**config.mk**
```make
export PLATFORM = asap7
export DESIGN_NAME = xadc_drp_sequencer
export DESIGN_NICKNAME = d
export VERILOG_FILES = /design/src/rtl/xadc_drp_sequencer.sv
export SDC_FILE = /design/constraint.sdc
export NUM_CORES = 1
export LEC_CHECK = 0
export BUFFER_PORTS_ARGS = -buffer_cell BUFx2_ASAP7_75t_R
export CAP_MARGIN = 20
export CORE_ASPECT_RATIO = 1.25
export CORE_UTILIZATION = 30
export CORNER = WC
export CTS_BUF_LIST = BUFx16f_ASAP7_75t_R
export CTS_CLUSTER_DIAMETER = 5
export DETAILED_ROUTE_END_ITERATION = 8
export SKIP_LAST_GASP = 1
export SLEW_MARGIN = 20
export SYNTH_ARGS = -nofsm -noshare
export SYNTH_HDL_FRONTEND = slang
export SYNTH_SLANG_ARGS = --single-unit
```
**constraint.sdc**
```tcl
# times in ps, capacitances in fF
create_clock -name clk_usb -period 740 [get_ports clk_usb]
set_input_delay 37 -clock clk_usb [delete_from_list [all_inputs] [get_ports clk_usb]]
set_output_delay 37 -clock clk_usb [all_outputs]
set_load 5 [all_outputs]
```
**src/rtl/xadc_drp_sequencer.sv**
```systemverilog
// Sole owner of the XADC DRP port: arbitrates one-shot host transactions against a
// periodic temperature/VCCINT/VCCAUX poll, with a DRDY timeout on every access.
module xadc_drp_sequencer #(
   parameter logic [23:0] pPOLL_PERIOD = 24'd1000000,
   parameter logic [7:0]  pTIMEOUT     = 8'd255,
   parameter logic [6:0]  pADDR_TEMP   = 7'h00,
   parameter logic [6:0]  pADDR_VCCINT = 7'h01,
   parameter logic [6:0]  pADDR_VCCAUX = 7'h02
) (
   input  logic        clk_usb,
   input  logic        reset_i,
   input  logic        host_req,
   input  logic        host_we,
   input  logic [6:0]  host_addr,
   input  logic [15:0] host_din,
   output logic        host_busy,
   output logic        host_done,
   output logic        host_timeout,
   output logic [15:0] host_dout,
   input  logic        poll_enable,
   input  logic        temp_max_clear,
   output logic [11:0] temp_raw,
   output logic [11:0] vccint_raw,
   output logic [11:0] vccaux_raw,
   output logic [11:0] temp_max,
   output logic        poll_valid,
   output logic        poll_err,
   output logic        drp_den,
   output logic        drp_dwe,
   output logic [6:0]  drp_addr,
   output logic [15:0] drp_di,
   input  logic [15:0] drp_do,
   input  logic        drp_drdy
);

   typedef enum logic [1:0] {IDLE, ISSUE, WAIT, NEXT} state_t;

   state_t      state, state_nxt;
   logic        host_pending, host_active, poll_pending;
   logic        req_we, cur_we;
   logic [6:0]  req_addr;
   logic [15:0] req_din;
   logic [23:0] poll_cnt;
   logic [7:0]  wait_cnt;
   logic [1:0]  poll_idx;
   logic        poll_wrap, wait_expired, start_host, start_poll, temp_capture;
   logic [11:0] code;

   function automatic logic [6:0] poll_addr(input logic [1:0] idx);
      case (idx)
         2'd0:    return pADDR_TEMP;
         2'd1:    return pADDR_VCCINT;
         default: return pADDR_VCCAUX;
      endcase
   endfunction

   assign poll_wrap    = poll_enable && (poll_cnt == pPOLL_PERIOD - 24'd1);
   assign wait_expired = (wait_cnt == pTIMEOUT - 8'd1);
   assign code         = drp_do[15:4];
   assign temp_capture = (state == WAIT) && drp_drdy && !host_active && (poll_idx == 2'd0);
   assign host_busy    = host_pending || host_active;
   assign drp_den      = (state == ISSUE);
   assign drp_dwe      = (state == ISSUE) && cur_we;

   always_ff @(posedge clk_usb) begin
      if (reset_i) state <= IDLE;
      else         state <= state_nxt;
   end

   // Host wins a tie with a pending poll; a running poll sequence is never interrupted.
   always_comb begin
      state_nxt  = state;
      start_host = 1'b0;
      start_poll = 1'b0;
      case (state)
         IDLE: begin
            if (host_pending) begin
               state_nxt  = ISSUE;
               start_host = 1'b1;
            end else if (poll_pending) begin
               state_nxt  = ISSUE;
               start_poll = 1'b1;
            end
         end
         ISSUE: state_nxt = WAIT;
         WAIT: begin
            if (drp_drdy)          state_nxt = host_active ? IDLE : NEXT;
            else if (wait_expired) state_nxt = IDLE;
         end
         NEXT:    state_nxt = (poll_idx == 2'd2) ? IDLE : ISSUE;
         default: state_nxt = IDLE;
      endcase
   end

   always_ff @(posedge clk_usb) begin
      if (reset_i) begin
         host_pending <= 1'b0;
         host_active  <= 1'b0;
         poll_pending <= 1'b0;
         req_we       <= 1'b0;
         req_addr     <= '0;
         req_din      <= '0;
         cur_we       <= 1'b0;
         poll_cnt     <= '0;
         wait_cnt     <= '0;
         poll_idx     <= '0;
         host_done    <= 1'b0;
         host_timeout <= 1'b0;
         host_dout    <= '0;
         temp_raw     <= '0;
         vccint_raw   <= '0;
         vccaux_raw   <= '0;
         temp_max     <= '0;
         poll_valid   <= 1'b0;
         poll_err     <= 1'b0;
         drp_addr     <= '0;
         drp_di       <= '0;
      end else begin
         host_done    <= 1'b0;
         host_timeout <= 1'b0;

         if (!poll_enable || poll_wrap) poll_cnt <= '0;
         else                           poll_cnt <= poll_cnt + 24'd1;

         // The pending flag is consumed at launch so wraps during a sequence queue one more.
         if (poll_wrap)       poll_pending <= 1'b1;
         else if (start_poll) poll_pending <= 1'b0;

         if (host_req && !host_busy) begin
            host_pending <= 1'b1;
            req_we       <= host_we;
            req_addr     <= host_addr;
            req_din      <= host_din;
         end

         if (start_host) begin
            host_pending <= 1'b0;
            host_active  <= 1'b1;
            cur_we       <= req_we;
            drp_addr     <= req_addr;
            drp_di       <= req_din;
         end else if (start_poll) begin
            poll_idx <= 2'd0;
            cur_we   <= 1'b0;
            drp_addr <= pADDR_TEMP;
            drp_di   <= '0;
         end else if (state == NEXT && poll_idx != 2'd2) begin
            poll_idx <= poll_idx + 2'd1;
            drp_addr <= poll_addr(poll_idx + 2'd1);
         end

         if (state == NEXT && poll_idx == 2'd2) poll_valid <= 1'b1;

         if (state == ISSUE)     wait_cnt <= '0;
         else if (state == WAIT) wait_cnt <= wait_cnt + 8'd1;

         if (state == WAIT) begin
            if (drp_drdy) begin
               if (host_active) begin
                  host_done   <= 1'b1;
                  host_active <= 1'b0;
                  if (!cur_we) host_dout <= drp_do;
               end else begin
                  case (poll_idx)
                     2'd0:    temp_raw   <= code;
                     2'd1:    vccint_raw <= code;
                     default: vccaux_raw <= code;
                  endcase
               end
            end else if (wait_expired) begin
               if (host_active) begin
                  host_timeout <= 1'b1;
                  host_active  <= 1'b0;
               end else begin
                  poll_err <= 1'b1;
               end
            end
         end

         if (temp_capture) begin
            if (temp_max_clear || code > temp_max) temp_max <= code;
         end else if (temp_max_clear) begin
            temp_max <= '0;
         end
      end
   end

endmodule

```
==> out/results.ini <==
[finish]
drive_gt1_frac=0.398
nets=920
final_common_cell=BUFx2
final_cells=1039
area_growth_pct=14.1
antenna_cells=0
final_cell_mix=BUFx2 (160), DFFHQNx1 (155), INVx1 (111)

[timing]
worst_pin_slew_ps=216
setup_viol=0
whs_ps=5.93
relSlewSlack=0.324
finalHoldViolations=0
post-route-period-util=0.741
finalClockSkew_ps=8.18
tns_ps=0
fin_crit_ps=549
slew_violations=0
rsz0062_at_grt=no
fmax_mhz=1820

[drt]
vias=6734
totalWireLength_microns=2130
drc_errors=0
vias_per_cell=6.48
routedWlPerCell_microns=2.05
dr.pass1.iters=6
drtIter0Drc=151
postRouteAntennaNets=0

[setup_path]
cp-end-kind=flip-flop
cpPeakStageDelay_ps=119
crit_slowest_cell=DFFHQNx1
r2r_end=temp_max[1]$_SDFFE_PP0P_
crit_path_frequent_cell=NAND2x1
worstSetupPathType=reg -> reg
crit_fanout=13
cp.arrival_ps=621
r2r-start=state[1]$_SDFFE_PP0P_
critPathLaunchType=flip-flop
required_ps=812
worstRegToRegCells=6
path_cells=INVx2 > AND5x1 > NAND2x1 > OAI21x1 > NAND2x1 > AO21x1
rrSetupSlack_ps=191

[floorplan]
start_util=0.304
die-area_sq_um=423
row_count=76
die_w_microns=18.6
core-area_sq_um=340
die_h_microns=22.8
ios=140

[global_routing]
grt_pass1_vias=6271
grt_use_m2=0.139
grt_use_m4=0.0243
grt_overflow=0
grt_usage=0.0614
top_usage_layer=M2
use_m3=0.119
grt_max_degree=77
grt_pass1_wl_microns=3290

[power]
vdd_ir_drop_max_mv=2.59
p_leak_nw=1640
p_int_mw=0.397
p_clk_frac=0.432
power_density_mw_per_mm2=4590
p_switching_mw=0.142
power_mw=0.542
swShare=0.263
p_comb_frac=0.151
seqPwrFrac=0.417

[cts]
htreeDepth=4
clock_sinks=155
cts_tree=built
clk_latency_ps=84
cts_root_buffer=BUFx16f
path_clk_slew_ps=17
cts_buffer_depth=2
cts_buffers=17

[placed_design]
portBuffers=139
dp.cells=987
place_congestion=0.528
dp_hpwl_microns=1500

[logic_synthesis]
syn-cell-area_sq_um=103
ys_warn_count=1
ys_ff_latch=155
netlist_instances=817
synth_cell_types=29
synth_seq_area_share=0.437
syn_area_per_cell_sq_um=0.127
syn_nets=863

[min_path]
hp-class=in -> reg
min_path_cells=2
worstHoldStart=host_din[2]
hold_end=req_din[2]$_SDFFE_PP0P_

[run]
maxCapViolations=0

[outcome]
status=finished clean

[layer usage]
metal  vias up  routed length, microns
M3         296                    1010
M6           0                       0
M7           -                       0
M5           0                      70
M2        3609                     884
M1        2755                       -
M4          74                     164
[critical path, delay by kind of cell (launching register included)]
family | cells | cell delay [ps]
AO/OA/AOI/OAI | 2 | 154
buffers and inverters | 1 | 48
flip-flops | 1 | 119
AND/OR/NAND/NOR | 3 | 216
[cell usage after synthesis (all sizes together)]
cell type / number / area share
OA21: 8 / 0.0079
NOR2: 22 / 0.019
AO22: 2 / 0.0025
AND2: 35 / 0.030
AO221: 1 / 0.0014
OR4: 7 / 0.0069
AO211: 1 / 0.0023
OR2: 15 / 0.013
XOR2: 17 / 0.026
OR3: 17 / 0.014
OAI21: 6 / 0.0068
OR5: 3 / 0.0034
AND4: 19 / 0.019
BUF: 126 / 0.089
OAI22: 24 / 0.034
MAJ: 1 / 0.0013
DFFHQN: 155 / 0.44
XNOR2: 1 / 0.0016
AOI21: 4 / 0.0045
INV: 109 / 0.046
AND3: 30 / 0.025
AO21: 43 / 0.036
AND5: 5 / 0.0056
AOI22: 1 / 0.0014
AOI211: 4 / 0.0068
OA211: 81 / 0.091
NAND2: 80 / 0.068
[what timing repair did]
item,4_1_cts,5_1_grt
setup buffers,0,0
endpoints found under the hold margin,18,0
resized for setup,0,0
hold buffers,18,0
[registers in the layout, summed over array words and instances, names as in the netlist, 8 cells and up]
signal,flops
temp_raw,12
req_din,16
vccint_raw,12
host_dout,16
wait_cnt,8
poll_cnt,24
temp_max,12
vccaux_raw,12
drp_di,16
[cell families after synthesis]
logic type | count (synthesis) | synth area share
XOR/XNOR | 18 | 0.0279
buffers and inverters | 235 | 0.135
flip-flops | 155 | 0.437
adder cells (fa/ha/maj) | 1 | 0.00127
AO/OA/AOI/OAI | 175 | 0.195
AND/OR/NAND/NOR | 233 | 0.204
[area by class of cell]
| type | count | area [sq um] |
|---|---|---|
| Fill cell | 1636 | 222 |
| Sequential cell | 155 | 45.2 |
| Multi-Input combinational cell | 427 | 44.3 |
| Timing Repair Buffer | 164 | 12.1 |
| Clock buffer | 20 | 6.42 |
| Inverter | 109 | 4.81 |
| Tap cell | 152 | 4.43 |
| Clock inverter | 12 | 0.787 |
[power by group through the flow]
stage / registers [mW] / logic, mW / clock network (mW)
after floorplan: 0.228 / 0.0750 / 0
after global placement: 0.231 / 0.0806 / 0
after detailed placement: 0.231 / 0.0807 / 0
after CTS: 0.226 / 0.0824 / 0.237
after global routing: 0.226 / 0.0863 / 0.244
final: 0.226 / 0.0818 / 0.234
[worst max-delay path by stage]
| stage | from | to |
|---|---|---|
| after floorplan | poll_cnt[0]$_SDFF_PP0_ | poll_cnt[23]$_SDFF_PP0_ |
| after global placement | poll_cnt[0]$_SDFF_PP0_ | poll_cnt[23]$_SDFF_PP0_ |
| after detailed placement | state[1]$_SDFFE_PP0P_ | temp_max[5]$_SDFFE_PP0P_ |
| after CTS | state[1]$_SDFFE_PP0P_ | temp_max[10]$_SDFFE_PP0P_ |
| after global routing | state[1]$_SDFFE_PP0P_ | temp_max[3]$_SDFFE_PP0P_ |
| final | state[1]$_SDFFE_PP0P_ | temp_max[1]$_SDFFE_PP0P_ |
[through the flow]
| step | setup WS (ps) | instance area, sq um | util |
|---|---|---|---|
| 3_5_place_dp | 193 | 109 | 0.321 |
| 5_1_grt | 159 | 118 | 0.347 |
| 2_1_floorplan | 215 | 103 | - |
| 6_report | 191 | 118 | 0.347 |
| 3_3_place_gp | 200 | 109 | 0.321 |
| 4_1_cts | 190 | 118 | 0.346 |
Power figures use the tool's default switching activity.
